### src/rtl/control_fsm.sv
// Multicycle RV32I control unit: fetch/decode/execute sequencing and datapath select generation.
// Optional feature: define CTRL_ILLEGAL_TRAP_EN to trap undecoded opcodes in HALT and expose `illegal`.

package rv32i_types;
  typedef enum logic [6:0] {
    op_lui   = 7'b0110111,
    op_auipc = 7'b0010111,
    op_jal   = 7'b1101111,
    op_jalr  = 7'b1100111,
    op_br    = 7'b1100011,
    op_load  = 7'b0000011,
    op_store = 7'b0100011,
    op_imm   = 7'b0010011,
    op_reg   = 7'b0110011,
    op_csr   = 7'b1110011
  } rv32i_opcode;
  typedef enum logic [2:0] {
    beq = 3'b000, bne = 3'b001, blt = 3'b100, bge = 3'b101, bltu = 3'b110, bgeu = 3'b111
  } branch_funct3_t;
  typedef enum logic [2:0] {
    lb = 3'b000, lh = 3'b001, lw = 3'b010, lbu = 3'b100, lhu = 3'b101
  } load_funct3_t;
  typedef enum logic [2:0] {
    sb = 3'b000, sh = 3'b001, sw = 3'b010
  } store_funct3_t;
  typedef enum logic [2:0] {
    add = 3'b000, sll = 3'b001, slt = 3'b010, sltu = 3'b011,
    axor = 3'b100, sr = 3'b101, aor = 3'b110, aand = 3'b111
  } arith_funct3_t;
  typedef enum logic [2:0] {
    alu_add = 3'b000, alu_sll = 3'b001, alu_sra = 3'b010, alu_sub = 3'b011,
    alu_xor = 3'b100, alu_srl = 3'b101, alu_or = 3'b110, alu_and = 3'b111
  } alu_ops;
endpackage

package pcmux;
  typedef enum logic [1:0] { pc_plus4 = 2'b00, alu_out = 2'b01, alu_mod2 = 2'b10 } pcmux_sel_t;
endpackage

package marmux;
  typedef enum logic { pc_out = 1'b0, alu_out = 1'b1 } marmux_sel_t;
endpackage

package cmpmux;
  typedef enum logic { rs2_out = 1'b0, i_imm = 1'b1 } cmpmux_sel_t;
endpackage

package alumux;
  typedef enum logic { rs1_out = 1'b0, pc_out = 1'b1 } alumux1_sel_t;
  typedef enum logic [2:0] {
    i_imm = 3'd0, u_imm = 3'd1, b_imm = 3'd2, s_imm = 3'd3, j_imm = 3'd4, rs2_out = 3'd5
  } alumux2_sel_t;
endpackage

package regfilemux;
  typedef enum logic [3:0] {
    alu_out = 4'd0, br_en = 4'd1, u_imm = 4'd2, lw = 4'd3, pc_plus4 = 4'd4,
    lb = 4'd5, lbu = 4'd6, lh = 4'd7, lhu = 4'd8
  } regfilemux_sel_t;
endpackage

module control_fsm (
  input  logic                         clk,
  input  logic                         rst,
  input  rv32i_types::rv32i_opcode     opcode,
  input  logic [2:0]                   funct3,
  input  logic [6:0]                   funct7,
  input  logic                         br_en,
  input  logic [1:0]                   mem_addr_lo,
  input  logic                         mem_resp,
  output logic                         load_pc,
  output logic                         load_ir,
  output logic                         load_regfile,
  output logic                         load_mar,
  output logic                         load_mdr,
  output logic                         load_data_out,
  output pcmux::pcmux_sel_t            pcmux_sel,
  output alumux::alumux1_sel_t         alumux1_sel,
  output alumux::alumux2_sel_t         alumux2_sel,
  output regfilemux::regfilemux_sel_t  regfilemux_sel,
  output marmux::marmux_sel_t          marmux_sel,
  output cmpmux::cmpmux_sel_t          cmpmux_sel,
  output rv32i_types::alu_ops          aluop,
  output rv32i_types::branch_funct3_t  cmpop,
`ifdef CTRL_ILLEGAL_TRAP_EN
  output logic                         illegal,
`endif
  output logic                         mem_read,
  output logic                         mem_write,
  output logic [3:0]                   mem_byte_enable
);
  import rv32i_types::*;

  localparam logic [4:0] FETCH1    = 5'd0;
  localparam logic [4:0] FETCH2    = 5'd1;
  localparam logic [4:0] FETCH3    = 5'd2;
  localparam logic [4:0] DECODE    = 5'd3;
  localparam logic [4:0] IMM       = 5'd4;
  localparam logic [4:0] REG       = 5'd5;
  localparam logic [4:0] LUI       = 5'd6;
  localparam logic [4:0] AUIPC     = 5'd7;
  localparam logic [4:0] BR        = 5'd8;
  localparam logic [4:0] JAL       = 5'd9;
  localparam logic [4:0] JALR      = 5'd10;
  localparam logic [4:0] CALC_ADDR = 5'd11;
  localparam logic [4:0] LD1       = 5'd12;
  localparam logic [4:0] LD2       = 5'd13;
  localparam logic [4:0] ST1       = 5'd14;
  localparam logic [4:0] ST2       = 5'd15;
`ifdef CTRL_ILLEGAL_TRAP_EN
  localparam logic [4:0] HALT      = 5'd16;
`endif

  logic [4:0] state, next_state;
  logic       unused_funct7;

  assign unused_funct7 = ^{funct7[6], funct7[4:0]};

  always_ff @(posedge clk or negedge rst) begin
    if (!rst) state <= FETCH1;
    else      state <= next_state;
  end

  // Outputs are also gated by rst so they read as defaults while reset is held.
  always_comb begin
    load_pc         = 1'b0;
    load_ir         = 1'b0;
    load_regfile    = 1'b0;
    load_mar        = 1'b0;
    load_mdr        = 1'b0;
    load_data_out   = 1'b0;
    pcmux_sel       = pcmux::pc_plus4;
    alumux1_sel     = alumux::rs1_out;
    alumux2_sel     = alumux::i_imm;
    regfilemux_sel  = regfilemux::alu_out;
    marmux_sel      = marmux::pc_out;
    cmpmux_sel      = cmpmux::rs2_out;
    aluop           = alu_add;
    cmpop           = beq;
    mem_read        = 1'b0;
    mem_write       = 1'b0;
    mem_byte_enable = '0;
`ifdef CTRL_ILLEGAL_TRAP_EN
    illegal         = 1'b0;
`endif
    next_state      = state;
    if (rst) begin
      case (state)
        FETCH1: begin
          load_mar   = 1'b1;
          marmux_sel = marmux::pc_out;
          next_state = FETCH2;
        end
        FETCH2: begin
          mem_read = 1'b1;
          load_mdr = 1'b1;
          if (mem_resp) next_state = FETCH3;
        end
        FETCH3: begin
          load_ir    = 1'b1;
          next_state = DECODE;
        end
        DECODE: begin
          case (opcode)
            op_imm:             next_state = IMM;
            op_reg:             next_state = REG;
            op_lui:             next_state = LUI;
            op_auipc:           next_state = AUIPC;
            op_br:              next_state = BR;
            op_jal:             next_state = JAL;
            op_jalr:            next_state = JALR;
            op_load, op_store:  next_state = CALC_ADDR;
            default: begin
`ifdef CTRL_ILLEGAL_TRAP_EN
              next_state = HALT;
`else
              load_pc    = 1'b1;
              pcmux_sel  = pcmux::pc_plus4;
              next_state = FETCH1;
`endif
            end
          endcase
        end
        IMM, REG: begin
          load_regfile = 1'b1;
          load_pc      = 1'b1;
          aluop        = alu_ops'(funct3);
          if (state == REG) alumux2_sel = alumux::rs2_out;
          if (funct3 == sr && funct7[5]) aluop = alu_sra;
          if (state == REG && funct3 == add && funct7[5]) aluop = alu_sub;
          if (funct3 == slt || funct3 == sltu) begin
            cmpop          = (funct3 == slt) ? blt : bltu;
            cmpmux_sel     = (state == IMM) ? cmpmux::i_imm : cmpmux::rs2_out;
            regfilemux_sel = regfilemux::br_en;
          end
          next_state = FETCH1;
        end
        LUI: begin
          load_regfile   = 1'b1;
          regfilemux_sel = regfilemux::u_imm;
          load_pc        = 1'b1;
          next_state     = FETCH1;
        end
        AUIPC: begin
          load_regfile = 1'b1;
          alumux1_sel  = alumux::pc_out;
          alumux2_sel  = alumux::u_imm;
          load_pc      = 1'b1;
          next_state   = FETCH1;
        end
        BR: begin
          cmpop       = branch_funct3_t'(funct3);
          cmpmux_sel  = cmpmux::rs2_out;
          alumux1_sel = alumux::pc_out;
          alumux2_sel = alumux::b_imm;
          load_pc     = 1'b1;
          pcmux_sel   = br_en ? pcmux::alu_out : pcmux::pc_plus4;
          next_state  = FETCH1;
        end
        JAL: begin
          load_regfile   = 1'b1;
          regfilemux_sel = regfilemux::pc_plus4;
          alumux1_sel    = alumux::pc_out;
          alumux2_sel    = alumux::j_imm;
          load_pc        = 1'b1;
          pcmux_sel      = pcmux::alu_out;
          next_state     = FETCH1;
        end
        JALR: begin
          load_regfile   = 1'b1;
          regfilemux_sel = regfilemux::pc_plus4;
          load_pc        = 1'b1;
          pcmux_sel      = pcmux::alu_mod2;
          next_state     = FETCH1;
        end
        CALC_ADDR: begin
          load_mar   = 1'b1;
          marmux_sel = marmux::alu_out;
          if (opcode == op_store) begin
            alumux2_sel   = alumux::s_imm;
            load_data_out = 1'b1;
            next_state    = ST1;
          end else begin
            next_state = LD1;
          end
        end
        LD1: begin
          mem_read = 1'b1;
          load_mdr = 1'b1;
          if (mem_resp) next_state = LD2;
        end
        LD2: begin
          load_regfile = 1'b1;
          load_pc      = 1'b1;
          case (load_funct3_t'(funct3))
            rv32i_types::lb:  regfilemux_sel = regfilemux::lb;
            rv32i_types::lh:  regfilemux_sel = regfilemux::lh;
            rv32i_types::lbu: regfilemux_sel = regfilemux::lbu;
            rv32i_types::lhu: regfilemux_sel = regfilemux::lhu;
            default:          regfilemux_sel = regfilemux::lw;
          endcase
          next_state = FETCH1;
        end
        ST1: begin
          mem_write = 1'b1;
          case (store_funct3_t'(funct3))
            sb:      mem_byte_enable = 4'b0001 << mem_addr_lo;
            sh:      mem_byte_enable = 4'b0011 << mem_addr_lo;
            default: mem_byte_enable = 4'b1111;
          endcase
          if (mem_resp) next_state = ST2;
        end
        ST2: begin
          load_pc    = 1'b1;
          next_state = FETCH1;
        end
`ifdef CTRL_ILLEGAL_TRAP_EN
        HALT: illegal = 1'b1;
`endif
        default: next_state = FETCH1;
      endcase
    end
  end
endmodule

### config.mk
export PLATFORM = ihp-sg13g2
export DESIGN_NAME = control_fsm
export DESIGN_NICKNAME = d
export VERILOG_FILES = /design/src/rtl/control_fsm.sv
export SDC_FILE = /design/constraint.sdc
export NUM_CORES = 1
export LEC_CHECK = 0
export ABC_AREA = 1
export BUFFER_PORTS_ARGS = -buffer_cell sg13g2_buf_2
export CORE_UTILIZATION = 25
export CTS_CLUSTER_SIZE = 7
export DETAILED_ROUTE_END_ITERATION = 8
export REMOVE_ABC_BUFFERS = 1
export SLEW_MARGIN = 10
export SYNTH_ARGS = -nofsm -noshare
export SYNTH_HDL_FRONTEND = slang
export SYNTH_SLANG_ARGS = --single-unit
### constraint.sdc
create_clock -name clk -period 3.29 [get_ports clk]
set_clock_uncertainty 0.2 [all_clocks]
set_input_delay 0.1645 -clock clk [delete_from_list [all_inputs] [get_ports clk]]
set_output_delay 0.1645 -clock clk [all_outputs]
set_load 0.02 [all_outputs]
### ihp-sg13g2_excerpts/config.mk
# From ihp-sg13g2/config.mk (excerpt)
# A value set with ?= is a default, which the design's own settings replace.
export DONT_USE_CELLS += \
sg13g2_lgcp_1 \
sg13g2_sighold \
sg13g2_slgcp_1 \
sg13g2_dfrbp_2
export IO_PLACER_V ?= Metal2
export IO_PLACER_H ?= Metal3
export CORE_MARGIN ?= 17.5
export PLACE_DENSITY ?= 0.65
export MIN_ROUTING_LAYER    ?= Metal2
export MAX_ROUTING_LAYER    ?= Metal5
### ihp-sg13g2_excerpts/tech.lef
# From ihp-sg13g2/lef/sg13g2_tech.lef (excerpt)
LAYER Metal1
  TYPE ROUTING ;
  DIRECTION HORIZONTAL ;
  PITCH 0.42 ;
  WIDTH 0.16 ;
END Metal1
LAYER Metal2
  TYPE ROUTING ;
  DIRECTION VERTICAL ;
  PITCH 0.48 ;
  WIDTH 0.20 ;
END Metal2
LAYER Metal3
  TYPE ROUTING ;
  DIRECTION HORIZONTAL ;
  PITCH 0.42 ;
  WIDTH 0.20 ;
END Metal3
LAYER Metal4
  TYPE ROUTING ;
  DIRECTION VERTICAL ;
  PITCH 0.48 ;
  WIDTH 0.20 ;
END Metal4
LAYER Metal5
  TYPE ROUTING ;
  DIRECTION HORIZONTAL ;
  PITCH 0.42 ;
  WIDTH 0.20 ;
END Metal5
# From ihp-sg13g2/lef/sg13g2_stdcell.lef (excerpt)
SITE CoreSite
  CLASS CORE ;
  SIZE 0.48 BY 3.78 ;
END CoreSite
### ihp-sg13g2_excerpts/setRC.tcl
# From ihp-sg13g2/setRC.tcl (excerpt)
# Resistance in kohm and capacitance in pF, per um of wire. Final timing uses extracted values instead.
set_layer_rc -layer Metal2 -resistance 2.53519E-03 -capacitance 1.69121E-04
set_layer_rc -layer Metal3 -resistance 1.54329E-03 -capacitance 1.82832E-04
set_layer_rc -layer Metal4 -resistance 6.31424E-04 -capacitance 1.66454E-04
set_layer_rc -layer Metal5 -resistance 6.84051E-04 -capacitance 8.57431E-05
set_wire_rc -signal -resistance 2.07259E-03 -capacitance 1.73072E-04
set_wire_rc -clock -resistance 2.48603E-03 -capacitance 1.44812E-04
### ihp-sg13g2_excerpts/cells.lib
/* An excerpt, not the whole library; the values are those that the flow read. Cells: for some kinds
   of gate, the type with the most total area after synthesis of run 1. It also covers part of the
   worst setup path after synthesis of run 1. Some of that path's arcs have their delay table, with
   only the index points near the path's slews and loads. Where several tables fit an arc's edges,
   the slowest sets its delay; tables that set no delay on this path are left out. Other cells,
   attributes and tables are omitted. */
/* ihp-sg13g2/lib/sg13g2_stdcell_typ_1p20V_25C.lib */
library (sg13g2_stdcell_typ_1p20V_25C) {
  delay_model : table_lookup;
  capacitive_load_unit (1,pf);
  leakage_power_unit : "1pW";
  time_unit : "1ns";
  voltage_unit : "1V";
  nom_temperature : 25;
  nom_voltage : 1.2;
  operating_conditions (sg13g2_stdcell_typ_1p20V_25C) {
    process : 1;
    temperature : 25;
    voltage : 1.2;
  }
  lu_table_template (TIMING_DELAY_7x7ds1) {
    variable_1 : input_net_transition;
    variable_2 : total_output_net_capacitance;
  }
  cell (sg13g2_a21oi_1) {
    area : 9.072;
    pin (Y) {
      direction : "output";
      function : "!((A1*A2)+B1)";
      max_capacitance : 0.3;
      timing () {
        related_pin : "B1";
        timing_sense : negative_unate;
        timing_type : combinational;
        when : "(A1 * !A2)";
        cell_rise (TIMING_DELAY_7x7ds1) {
          index_1 ("0.0186, 0.0966, 0.174");
          index_2 ("0.001, 0.0234, 0.039");
          values ( \
            "0.0442518, 0.177882, 0.26846", \
            "0.0714742, 0.213119, 0.303945", \
            "0.0880628, 0.246723, 0.338496" \
          );
        }
      }
    }
    pin (A1) {
      direction : "input";
      capacitance : 0.00301392;
      rise_capacitance : 0.00298592;
      fall_capacitance : 0.00304192;
    }
    pin (A2) {
      direction : "input";
      capacitance : 0.00304949;
      rise_capacitance : 0.00309582;
      fall_capacitance : 0.00300316;
    }
    pin (B1) {
      direction : "input";
      capacitance : 0.00287829;
      rise_capacitance : 0.0029488;
      fall_capacitance : 0.00280779;
    }
  }
  cell (sg13g2_dfrbpq_1) {
    area : 48.9888;
    cell_leakage_power : 510.516;
    pin (Q) {
      direction : "output";
      function : "IQ";
      max_capacitance : 0.3;
      timing () {
        related_pin : "CLK";
        timing_sense : non_unate;
        timing_type : rising_edge;
        cell_rise (TIMING_DELAY_7x7ds1) {
          index_1 ("0.0186, 0.0966");
          index_2 ("0.001, 0.0234");
          values ( \
            "0.156312, 0.221556", \
            "0.193883, 0.259702" \
          );
        }
      }
    }
    pin (CLK) {
      direction : "input";
      capacitance : 0.00276968;
      rise_capacitance : 0.00296935;
      fall_capacitance : 0.00253673;
    }
    pin (D) {
      direction : "input";
      capacitance : 0.00141962;
      rise_capacitance : 0.00140953;
      fall_capacitance : 0.00142972;
    }
    pin (RESET_B) {
      direction : "input";
      capacitance : 0.00508666;
      rise_capacitance : 0.00509659;
      fall_capacitance : 0.00507838;
    }
    ff (IQ,IQN) {
      clear : "RESET_B'";
      clocked_on : "CLK";
      next_state : "D";
    }
  }
  cell (sg13g2_inv_1) {
    area : 5.4432;
    pin (Y) {
      direction : "output";
      function : "!(A)";
      max_capacitance : 0.3;
      timing () {
        related_pin : "A";
        timing_sense : negative_unate;
        timing_type : combinational;
        cell_rise (TIMING_DELAY_7x7ds1) {
          index_1 ("0.0186, 0.0966, 0.174");
          index_2 ("0.001, 0.0234");
          values ( \
            "0.0205647, 0.0848969", \
            "0.0398334, 0.127379", \
            "0.0494593, 0.16103" \
          );
        }
        cell_fall (TIMING_DELAY_7x7ds1) {
          index_1 ("0.174, 0.3294");
          index_2 ("0.001, 0.0234");
          values ( \
            "0.0504068, 0.151895", \
            "0.0639681, 0.20284" \
          );
        }
      }
    }
    pin (A) {
      direction : "input";
      capacitance : 0.00286745;
      rise_capacitance : 0.0029192;
      fall_capacitance : 0.00281571;
    }
  }
  cell (sg13g2_nand2_1) {
    area : 7.2576;
    cell_leakage_power : 81.2456;
    pin (Y) {
      direction : "output";
      function : "!(A*B)";
      max_capacitance : 0.3;
      timing () {
        related_pin : "A";
        timing_sense : negative_unate;
        timing_type : combinational;
        cell_fall (TIMING_DELAY_7x7ds1) {
          index_1 ("0.0186, 0.0966");
          index_2 ("0.001, 0.0234");
          values ( \
            "0.0301493, 0.124142", \
            "0.0529312, 0.165599" \
          );
        }
      }
    }
    pin (A) {
      direction : "input";
      capacitance : 0.00288593;
      rise_capacitance : 0.00292764;
      fall_capacitance : 0.00284422;
    }
    pin (B) {
      direction : "input";
      capacitance : 0.00297812;
      rise_capacitance : 0.00309603;
      fall_capacitance : 0.0028602;
    }
  }
  cell (sg13g2_nor2_1) {
    area : 7.2576;
    cell_leakage_power : 82.9235;
    pin (Y) {
      direction : "output";
      function : "!(A+B)";
      max_capacitance : 0.3;
      timing () {
        related_pin : "B";
        timing_sense : negative_unate;
        timing_type : combinational;
        cell_rise (TIMING_DELAY_7x7ds1) {
          index_1 ("0.0186, 0.0966");
          index_2 ("0.001, 0.0234");
          values ( \
            "0.0354437, 0.167884", \
            "0.0583183, 0.203188" \
          );
        }
      }
    }
    pin (A) {
      direction : "input";
      capacitance : 0.00304068;
      rise_capacitance : 0.00301218;
      fall_capacitance : 0.00306918;
    }
    pin (B) {
      direction : "input";
      capacitance : 0.00291906;
      rise_capacitance : 0.00299277;
      fall_capacitance : 0.00284534;
    }
  }
}
# The excerpt's cells in the synthesized netlist of run 1
# synth_cells_by_type
lib_cell	n	area_um2
dfrbpq_1	4	196.0
nand2_1	27	196.0
nor2_1	26	188.7
a21oi_1	17	154.2
inv_1	23	125.2
other types (18)	53	533.3
total	150	1393.3

# Cell delays on the worst setup path before layout of run 1
# OpenSTA, ideal clock, no wires.
# synth_path_start
path_type	register to output
launch_clock_arrival_ns	0.0000
# synth_path_arcs
lib_cell	arc	edges	input_transition_ns	load_cap_pF	cell_delay_ns
dfrbpq_1	CLK->Q	rise->rise	0.0000	0.0230	0.2112
nand2_1	B->Y	rise->fall	0.1015	0.0028	0.0692
inv_1	A->Y	fall->rise	0.0423	0.0059	0.0419
nand2_1	A->Y	rise->fall	0.0364	0.0142	0.0934
nor2_1	B->Y	fall->rise	0.0928	0.0229	0.1984
inv_1	A->Y	rise->fall	0.2058	0.0112	0.1030
a21oi_1	B1->Y	fall->rise	0.0745	0.0200	0.1820
# synth_capture
t_arrival_ns	0.8992
t_required_ns	2.9255
slack_ns	2.0263

==> results of run 1 <==
-- layout make-up --
| class | instances | area [µm²] | share of cell area (%) |
|---|---|---|---|
| inverter | 29 | 180 | 9.72 |
| timing repair buffer | 47 | 425 | 23.0 |
| sequential | 4 | 196 | 10.6 |
| clock buffer | 3 | 43.5 | 2.36 |
| multi-input combinational | 115 | 1000 | 54.3 |
-- layout by cell type (no fill, tap or decap), drive strengths merged --
master  instances
buf            50
nand4           1
dfrbpq          4
inv            29
xor2            1
a21oi          17
xnor2           1
nor3            5
a21o            2
nand3b          1
nor2b           3
nor2           35
nand2          31
a22oi           3
nand2b          1
o21ai           9
and2            1
nand3           4
-- critical path, stage by stage, from the launching register on --
cell,delay (ns)
dfrbpq_1,0.32
nand2_1,0.14
nor2_1,0.11
nand2_1,0.06
nor2_1,0.09
inv_1,0.08
o21ai_1,0.09
buf_2,0.12
-- cell usage after synthesis --
| cell | number | area share [%] |
|---|---|---|
| nand2_1 | 27 | 14 |
| nor2_1 | 26 | 14 |
| inv_1 | 23 | 9.0 |
| a21oi_1 | 17 | 11 |
| nor2_2 | 9 | 7.0 |
| o21ai_1 | 9 | 5.9 |
| inv_2 | 5 | 2.6 |
| nor3_1 | 5 | 3.3 |
| dfrbpq_1 | 4 | 14 |
| nand2_2 | 4 | 3.1 |
| nand3_1 | 4 | 2.6 |
| a22oi_1 | 3 | 2.3 |
| a21o_1 | 2 | 1.8 |
| buf_1 | 2 | 1.0 |
| nor2b_1 | 2 | 1.3 |
| and2_1 | 1 | 0.65 |
| inv_8 | 1 | 1.3 |
| nand2b_1 | 1 | 0.65 |
| nand3b_1 | 1 | 0.91 |
| nand4_1 | 1 | 0.78 |
| nor2b_2 | 1 | 0.91 |
| xnor2_1 | 1 | 1.0 |
| xor2_1 | 1 | 1.0 |
-- worst max-delay path by stage --
stage                         startpoint                  to  slack [ns]  cells after the start
floorplan           state[3]$_DFFE_PN0P_  mem_byte_enable[0]        2.03                      6
global placement                     rst            cmpop[1]        1.91                      8
detailed placement  state[0]$_DFFE_PN0P_      alumux2_sel[1]        1.91                      7
CTS                 state[0]$_DFFE_PN0P_      alumux2_sel[1]        1.74                      7
global route        state[0]$_DFFE_PN0P_             load_pc        1.62                      7
finish              state[0]$_DFFE_PN0P_      alumux2_sel[1]        1.75                      7
-- power groups by stage --
stage | clock network [mW] | logic (mW) | registers, mW
after global routing | 0.0529 | 0.305 | 0.133
final | 0.0472 | 0.271 | 0.129
after detailed placement | 0 | 0.271 | 0.129
after floorplan | 0 | 0.185 | 0.122
after global placement | 0 | 0.271 | 0.130
after CTS | 0.0487 | 0.273 | 0.128
-- routing by layer --
layer / wire (µm) / vias up / GRT usage [%]
Metal1: - / 566 / -
Metal2: 1990 / 428 / 10.8
Metal3: 1950 / 13 / 7.93
Metal4: 43 / 0 / 0
Metal5: 0 / - / 0
-- metrics by stage --
stage	cell area, µm²	setup slack, ns
final	1850	1.75
after global routing	1850	1.62
after CTS	1850	1.74
after detailed placement	1800	1.91
after global placement	1800	1.91
after floorplan	1380	2.03
-- cell families (layout without fill, tap and decap cells) --
logic type | after synthesis | count (layout) | share of synthesized area (%)
simple gates | 82 | 82 | 48.8
compound gates | 31 | 31 | 21.1
buf+inv | 31 | 79 | 13.9
flops | 4 | 4 | 14.1
xor+xnor | 2 | 2 | 2.08
==> flow_summary.json, run 1 <==
{
  "largest_reg_flops": 4,
  "hpwl_um": 3440,
  "ir_drop_mv": 2.12,
  "core_area_um2": 5340,
  "io_buffers": 46,
  "final_util_pct": 34.6,
  "gp_congestion": 0.510,
  "yosysWarnings": 1,
  "ctsResizeCount": 0,
  "worstPathMaxFanout": 7,
  "reg.largest.list": "state (4)",
  "ys_seq_elements": 4,
  "outcome": "finished, final reports clean",
  "fin_crit_sh_pct": 46.7,
  "clk_path_buf_depth": 2,
  "avgSynthCellArea_um2": 9.29,
  "power_density_nw_per_um2": 242,
  "place_inst": 195,
  "largest_register": "state",
  "yosysSeqAreaShare_pct": 14.1,
  "via_per_inst": 5.09,
  "chipHeight_um": 110,
  "r2r_setup_slack_ns": 2.08,
  "cap_violations": 0,
  "insertion_delay_ns": 0.15,
  "ys_types": 23,
  "worstSetupEndpointType": "output pin",
  "track_usage_pct": 4.60,
  "diodes": 0,
  "slew_headroom_pct": 90.3,
  "dieWidth_um": 110,
  "worstHoldPathType": "in2async",
  "synth_area_um2": 1390,
  "cts_tree": "built",
  "p_sw_uw": 217,
  "comb_power_share_pct": 60.6,
  "cts_sinks": 4,
  "start_util_pct": 26.1,
  "power.internal_uw": 230,
  "tns_ns": 0,
  "first_iter_violations": 54,
  "cellLeakagePower_nw": 221,
  "fin_crit_ns": 1.54,
  "setup_viol": 0,
  "grt_pass1_vias": 1060,
  "io_pins": 53,
  "p_seq_share_pct": 28.8,
  "synth_cells": 150,
  "numCtsBuffers": 3,
  "drive_above_1_share_pct": 34.8,
  "timing.hold.ws_ns": 0.0524,
  "rsz0062_at_grt": "false",
  "nets": 223,
  "grt_start_max_net_pins": 8,
  "r2r_cells": 8,
  "grt_pass1_wl_um": 6340,
  "dr.pass1.iters": 4,
  "finalHoldViolCount": 0,
  "crit_type": "reg2out",
  "dieArea_um2": 12000,
  "postRouteAntennaNets": 0,
  "power_uw": 447,
  "final_cell_count_no_fill": 198,
  "grt_antenna_before_repair": 0,
  "postCtsSetupBuffers": 0,
  "finalMaxSlewViolations": 0,
  "post-route-drc-count": 0,
  "fmax_mhz": 650,
  "synthToLayoutAreaGrowth_pct": 32.6,
  "nWellTaps": 0,
  "vias": 1007,
  "ctsRootBufferMaster": "buf_4",
  "grt_overflow": 0,
  "r2r_start": "state[0]$_DFFE_PN0P_",
  "fillers": 406,
  "hold_buffers": 0,
  "num_rows": 19,
  "r2r_end": "state[1]$_DFFE_PN0P_",
  "drt-total-wl_um": 3980,
  "worst_pin_slew_ns": 0.243,
  "clkTransAtPathRegs_ns": 0.03,
  "crit_required_ns": 2.93,
  "clockPowerShare_pct": 10.6,
  "wl_per_cell_um": 20.1,
  "switching_share_pct": 48.5,
  "cp_data_arrival_time_ns": 1.17,
  "htreeDepth": 1,
  "start_kind": "register",
  "drv_fanout": 0
}
Note: power is estimated with default switching activity, not from simulation.
==> run 2, diff against run 1 <==
==> constraint.sdc (replaced) <==
create_clock -name clk -period 1.3 [get_ports clk]
set_clock_uncertainty 0.2 [all_clocks]
set_input_delay 0.065 -clock clk [delete_from_list [all_inputs] [get_ports clk]]
set_output_delay 0.065 -clock clk [all_outputs]
set_load 0.02 [all_outputs]
==> run 2 against run 1 <==
  * Utilization rose by 5.5 points
  * Flip-flop and latch count unchanged
  * Sequential power increased to 2.6 times the previous value
  * Global-route usage increased by 0.17 points
  * Critical path depth unchanged
==> flow_summary.json, run 2 (synthesis results as in run 1) <==
{
  "clkTransAtPathRegs_ns": 0.03,
  "setup_viol": 0,
  "path_buf_inv": 3,
  "hp-start": "mem_resp",
  "worstPathMaxFanout": 5,
  "power_density_nw_per_um2": 637,
  "dieWidth_um": 110,
  "start_util_pct": 26.1,
  "post-route-drc-count": 0,
  "grt_pass1_vias": 1153,
  "final_common_cell": "buf_2",
  "final_util_pct": 40.1,
  "htreeDepth": 1,
  "cap_violations": 0,
  "first_iter_violations": 64,
  "grt_overflow": 0,
  "fillers": 388,
  "num_rows": 19,
  "ctsRootBufferMaster": "buf_4",
  "cellLeakagePower_nw": 205,
  "io_buffers": 46,
  "dr.pass1.iters": 4,
  "diodes": 0,
  "dieArea_um2": 12000,
  "grt_antenna_before_repair": 0,
  "fin_crit_sh_pct": 96.6,
  "chipHeight_um": 110,
  "final_area_um2": 2140,
  "crit_required_ns": 1.03,
  "hpwl_um": 3550,
  "ir_drop_mv": 10.7,
  "critPathMaxStageDelay_ns": 0.21,
  "fin_crit_ns": 1.26,
  "worstSetupEndpointType": "output pin",
  "fmax_mhz": 796,
  "gp_congestion": 0.510,
  "grt_start_max_net_pins": 8,
  "numCtsBuffers": 3,
  "r2r_end": "state[3]$_DFFE_PN0P_",
  "cp_data_arrival_time_ns": 0.99,
  "worst_pin_slew_ns": 0.163,
  "finalMaxSlewViolations": 0,
  "r2r_start": "state[3]$_DFFE_PN0P_",
  "drive_above_1_share_pct": 42.5,
  "rsz0062_at_grt": "true",
  "reg.largest.list": "state (4)",
  "nWellTaps": 0,
  "grt_pass1_wl_um": 6600,
  "largest_register": "state",
  "multi_input_area_um2": 1070,
  "power_mw": 1.36,
  "register_area_um2": 203,
  "slew_headroom_pct": 93.5,
  "wl_metal3_um": 1910,
  "largest_reg_flops": 4,
  "insertion_delay_ns": 0.15,
  "r2r_cells": 11,
  "mostFrequentLayoutCells": "47 x buf_2, 28 x buf_1, 21 x nand2_1, 18 x nor2_1, 18 x inv_1",
  "postRouteAntennaNets": 0,
  "wl_per_cell_um": 19.3,
  "core_area_um2": 5340,
  "drt-total-wl_um": 4360,
  "worstPathCellList": "nor2_2 -> inv_2 -> nor2_2 -> nand3_1 -> buf_2 -> o21ai_1 -> buf_2",
  "hold_depth": 5,
  "via_per_inst": 4.95,
  "cts_tree": "built",
  "r2r_setup_slack_ns": 0.07,
  "cts_sinks": 4,
  "vias": 1119,
  "track_usage_pct": 4.78,
  "outcome": "finished, final reports clean",
  "finalHoldViolCount": 0,
  "crit_type": "reg2out",
  "drv_fanout": 0,
  "synthToLayoutAreaGrowth_pct": 53.8,
  "wl_metal4_um": 33,
  "clk_path_buf_depth": 2,
  "io_pins": 53,
  "worstHoldPathType": "in2reg",
  "min_to": "state[0]$_DFFE_PN0P_",
  "nets": 251,
  "place_area_um2": 1830,
  "critPathTopFamily": "buffers and inverters",
  "start_kind": "register",
  "slowest_stage": "dfrbpq_2",
  "metal2Wirelength_um": 2410
}
[run 2: changes by cell type in the layout (fill, tap and decap cells not counted), moves of 5 or more]
cell,previous run,this run
nand2_1,27,21
buf_1,1,28
nor2_2,9,17
inv_1,23,18
nor2_1,26,18
nand2_2,4,10
[run 2: worst register-to-register path, stage by stage, from the launching register on]
cell and delay, ns:
dfrbpq_2 0.22, buf_1 0.08, buf_1 0.06, buf_1 0.06, buf_1 0.07, buf_1 0.07, buf_1 0.07, buf_1 0.06
buf_1 0.06, buf_1 0.06, inv_1 0.03, a22oi_1 0.07
[run 2: layout make-up]
type                            instances  share of cell area (%)
Clock buffer                            3                    2.03
Inverter                               29                    8.98
Multi-Input combinational cell        115                    50.1
Sequential cell                         4                    9.48
Timing Repair Buffer                   75                    29.4
[run 2: timing repair]
| item | CTS | global route |
|---|---|---|
| gates cloned | 0 | 0 |
| endpoints found under the setup margin | 11 | 17 |
| gates resized for setup | 7 | 21 |
| hold buffers | 0 | 0 |
| pin swaps | 1 | 11 |
| hold endpoints to repair | 0 | 0 |
| setup buffers | 3 | 22 |
[run 2: power breakdown]
group          internal, mW  switching (mW)
Clock                0.0837          0.0341
Combinational         0.372           0.545
Sequential            0.263          0.0672
[run 2: routing by layer]
metal	share of wire, %	up-vias	track usage (%)
Metal4	0.76	0	0
Metal5	0	-	0
Metal3	44	6	7.49
Metal1	-	625	-
Metal2	55	488	12.2
[run 2: worst max path at each step]
| stage | start | to | slack [ns] | depth (start not counted) |
|---|---|---|---|---|
| after floorplan | state[3]$_DFFE_PN0P_ | mem_byte_enable[0] | 0.14 | 6 |
| after global placement | state[0]$_DFFE_PN0P_ | alumux2_sel[1] | 0.09 | 7 |
| after detailed placement | state[0]$_DFFE_PN0P_ | alumux2_sel[1] | 0.08 | 7 |
| after CTS | state[3]$_DFFE_PN0P_ | load_pc | 0.01 | 8 |
| after global routing | state[2]$_DFFE_PN0P_ | aluop[1] | -0.04 | 7 |
| final | state[1]$_DFFE_PN0P_ | cmpop[2] | 0.04 | 7 |
[run 2: per-stage QoR]
stage | TNS [ns] | hold slack, ns | instances | worst slack, ns
after detailed placement | 0 | 0.160 | 198 | 0.0807
after CTS | 0 | 0.00773 | 204 | 0.0146
after global placement | 0 | 0.150 | 198 | 0.0938
after global routing | -0.160 | 0.0613 | 226 | -0.0399
final | 0 | 0.0123 | 226 | 0.0438
after floorplan | 0 | -0.0380 | 148 | 0.136
==> run 3, diff against run 2 <==
--- a/config.mk
+++ b/config.mk
@@ -7,9 +7,11 @@
 export LEC_CHECK = 0
 export ABC_AREA = 1
 export BUFFER_PORTS_ARGS = -buffer_cell sg13g2_buf_2
+export CORE_MARGIN = 22
 export CORE_UTILIZATION = 25
 export CTS_CLUSTER_SIZE = 7
 export DETAILED_ROUTE_END_ITERATION = 8
+export HOLD_SLACK_MARGIN = 0.12
 export REMOVE_ABC_BUFFERS = 1
 export SLEW_MARGIN = 10
 export SYNTH_ARGS = -nofsm -noshare
==> run 3 against run 2 <==
  * Setup slack got worse by 0.0038 ns
  * Sequential power hardly changed
  * Final cell count fell by 2.2%
  * Hold slack better by 0.051 ns
  * Utilization up 0.34 points
  * Fmax is 0.30% lower
  * Critical path type is now in2out
  * Critical endpoint is now load_pc
  * Highest routed layer unchanged
==> flow_summary.json, run 3 (synthesis results as in run 1) <==
{
  "outcome": "finished, final reports clean",
  "cts_tree": "built",
  "diodes": 0,
  "synthToLayoutAreaGrowth_pct": 55.1,
  "largest_register": "state",
  "grt_antenna_before_repair": 0,
  "finalMaxSlewViolations": 0,
  "hpwl_um": 3710,
  "first_iter_violations": 47,
  "cts_sinks": 4,
  "ir_drop_mv": 10.3,
  "crit_type": "in2out",
  "power_density_nw_per_um2": 590,
  "mostFrequentLayoutCells": "47 x buf_2, 21 x inv_1, 20 x nand2_1, 19 x nor2_1, 17 x a21oi_1",
  "cp_data_arrival_time_ns": 0.99,
  "insertion_delay_ns": 0.16,
  "place_inst": 198,
  "dr.pass1.iters": 4,
  "track_usage_pct": 4.26,
  "htreeDepth": 1,
  "reg.largest.list": "state (4)",
  "grt_start_max_net_pins": 9,
  "place_area_um2": 1830,
  "drt-total-wl_um": 4510,
  "cap_violations": 0,
  "worstPathMaxFanout": 3,
  "ctsRootBufferMaster": "buf_4",
  "setup_ws_ns": 0.0400,
  "nWellTaps": 0,
  "num_rows": 19,
  "r2r_start": "state[3]$_DFFE_PN0P_",
  "worstHoldPathType": "in2reg",
  "numCtsBuffers": 3,
  "final_cell_count_no_fill": 221,
  "wl_metal4_um": 52,
  "fmax_mhz": 794,
  "crit_required_ns": 1.03,
  "setup_viol": 0,
  "rsz0062_at_grt": "true",
  "wl_per_cell_um": 20.4,
  "chipHeight_um": 119,
  "power_mw": 1.28,
  "wl_metal3_um": 2070,
  "clkTransAtPathRegs_ns": 0.03,
  "pre_cts_ws_ns": 0.0845,
  "postRouteAntennaNets": 0,
  "clk_path_buf_depth": 2,
  "grt_use_metal2_pct": 10.6,
  "cellLeakagePower_nw": 206,
  "grt_pass1_vias": 1082,
  "largest_reg_flops": 4,
  "use_metal4_pct": 0,
  "hold_depth": 6,
  "startpoint": "opcode[6]",
  "gp_congestion": 0.539,
  "final_common_cell": "buf_2",
  "io_pins": 53,
  "use_metal3_pct": 6.88,
  "finalHoldViolCount": 0,
  "io_buffers": 46,
  "post-route-drc-count": 0,
  "dieArea_um2": 14100,
  "fin_crit_sh_pct": 96.9,
  "r2r_cells": 8,
  "grt_busiest_layer": "Metal2",
  "grt_pass1_wl_um": 6590,
  "via_per_inst": 5.10,
  "core_area_um2": 5340,
  "r2r_setup_slack_ns": 0.13,
  "nets": 246,
  "slew_headroom_pct": 93.7,
  "fillers": 380,
  "metal2Wirelength_um": 2390,
  "dieWidth_um": 119,
  "r2r_end": "state[1]$_DFFE_PN0P_",
  "worstSetupEndpointType": "output pin",
  "grt_overflow": 0,
  "drv_fanout": 0,
  "worst_pin_slew_ns": 0.158,
  "vias": 1127,
  "crit_end": "load_pc",
  "fin_crit_ns": 1.26,
  "final_area_um2": 2160,
  "start_util_pct": 26.1,
  "timing.hold.ws_ns": 0.0629,
  "drive_above_1_share_pct": 41.2,
  "start_kind": "primary input",
  "hold_buffers": 8
}
run 3: cell count changes in the layout (fill, tap and decap cells not counted), moves of 3 or more:
cell	previous run	this run
dlygate4sd3_1	0	8
inv_2	9	6
buf_1	28	15
inv_1	18	21
run 3: how the worst min path moves through the flow:
stage | startpoint | endpoint | slack (ns)
5_1_grt | opcode[3] | state[2]$_DFFE_PN0P_ | 0.08
6_report | opcode[3] | state[2]$_DFFE_PN0P_ | 0.06
2_1_floorplan | rst | state[0]$_DFFE_PN0P_ | -0.04
3_3_place_gp | rst | state[0]$_DFFE_PN0P_ | 0.14
4_1_cts | opcode[3] | state[2]$_DFFE_PN0P_ | 0.03
3_5_place_dp | rst | state[0]$_DFFE_PN0P_ | 0.14
run 3: final cells by class:
| type | instances | area (µm²) | area share (%) |
|---|---|---|---|
| clock buffers | 3 | 43.5 | 2.02 |
| repair buffers | 70 | 666 | 30.8 |
| multi-input cells | 115 | 1060 | 49.1 |
| inverters | 29 | 187 | 8.65 |
| flip-flops and latches | 4 | 203 | 9.40 |
run 3: power breakdown:
group | total, mW | internal, mW | switching [mW]
logic | 0.821 | 0.316 | 0.505
clock network | 0.123 | 0.0838 | 0.0391
registers | 0.331 | 0.263 | 0.0685
run 3: timing repair:
| action | 4_1_cts | 5_1_grt |
|---|---|---|
| resized for setup | 7 | 16 |
| setup endpoints to repair | 14 | 16 |
| pin swaps | 1 | 4 |
| setup buffers | 3 | 9 |
| hold endpoints to repair | 8 | 1 |
run 3: stage by stage:
step                      TNS, ns  utilization, %
after floorplan                 0               -
after global placement          0            34.2
after detailed placement        0            34.2
after CTS                       0            38.2
after global routing      -0.0502            40.4
final                           0            40.4
run 3: critical path, cell delays in order:
cell and delay [ns]:
buf_2 0.06, dlygate4sd3_1 0.38, nor2b_1 0.06, nand2_1 0.11, nand2_2 0.06, nor3_2 0.04, a21oi_1 0.07, nor2_1 0.05
buf_2 0.11
run 3: layer usage:
layer	part of all wire [%]	up-vias
Metal1	-	614
Metal2	53	497
Metal3	46	16
Metal4	1.2	0
Metal5	0	-
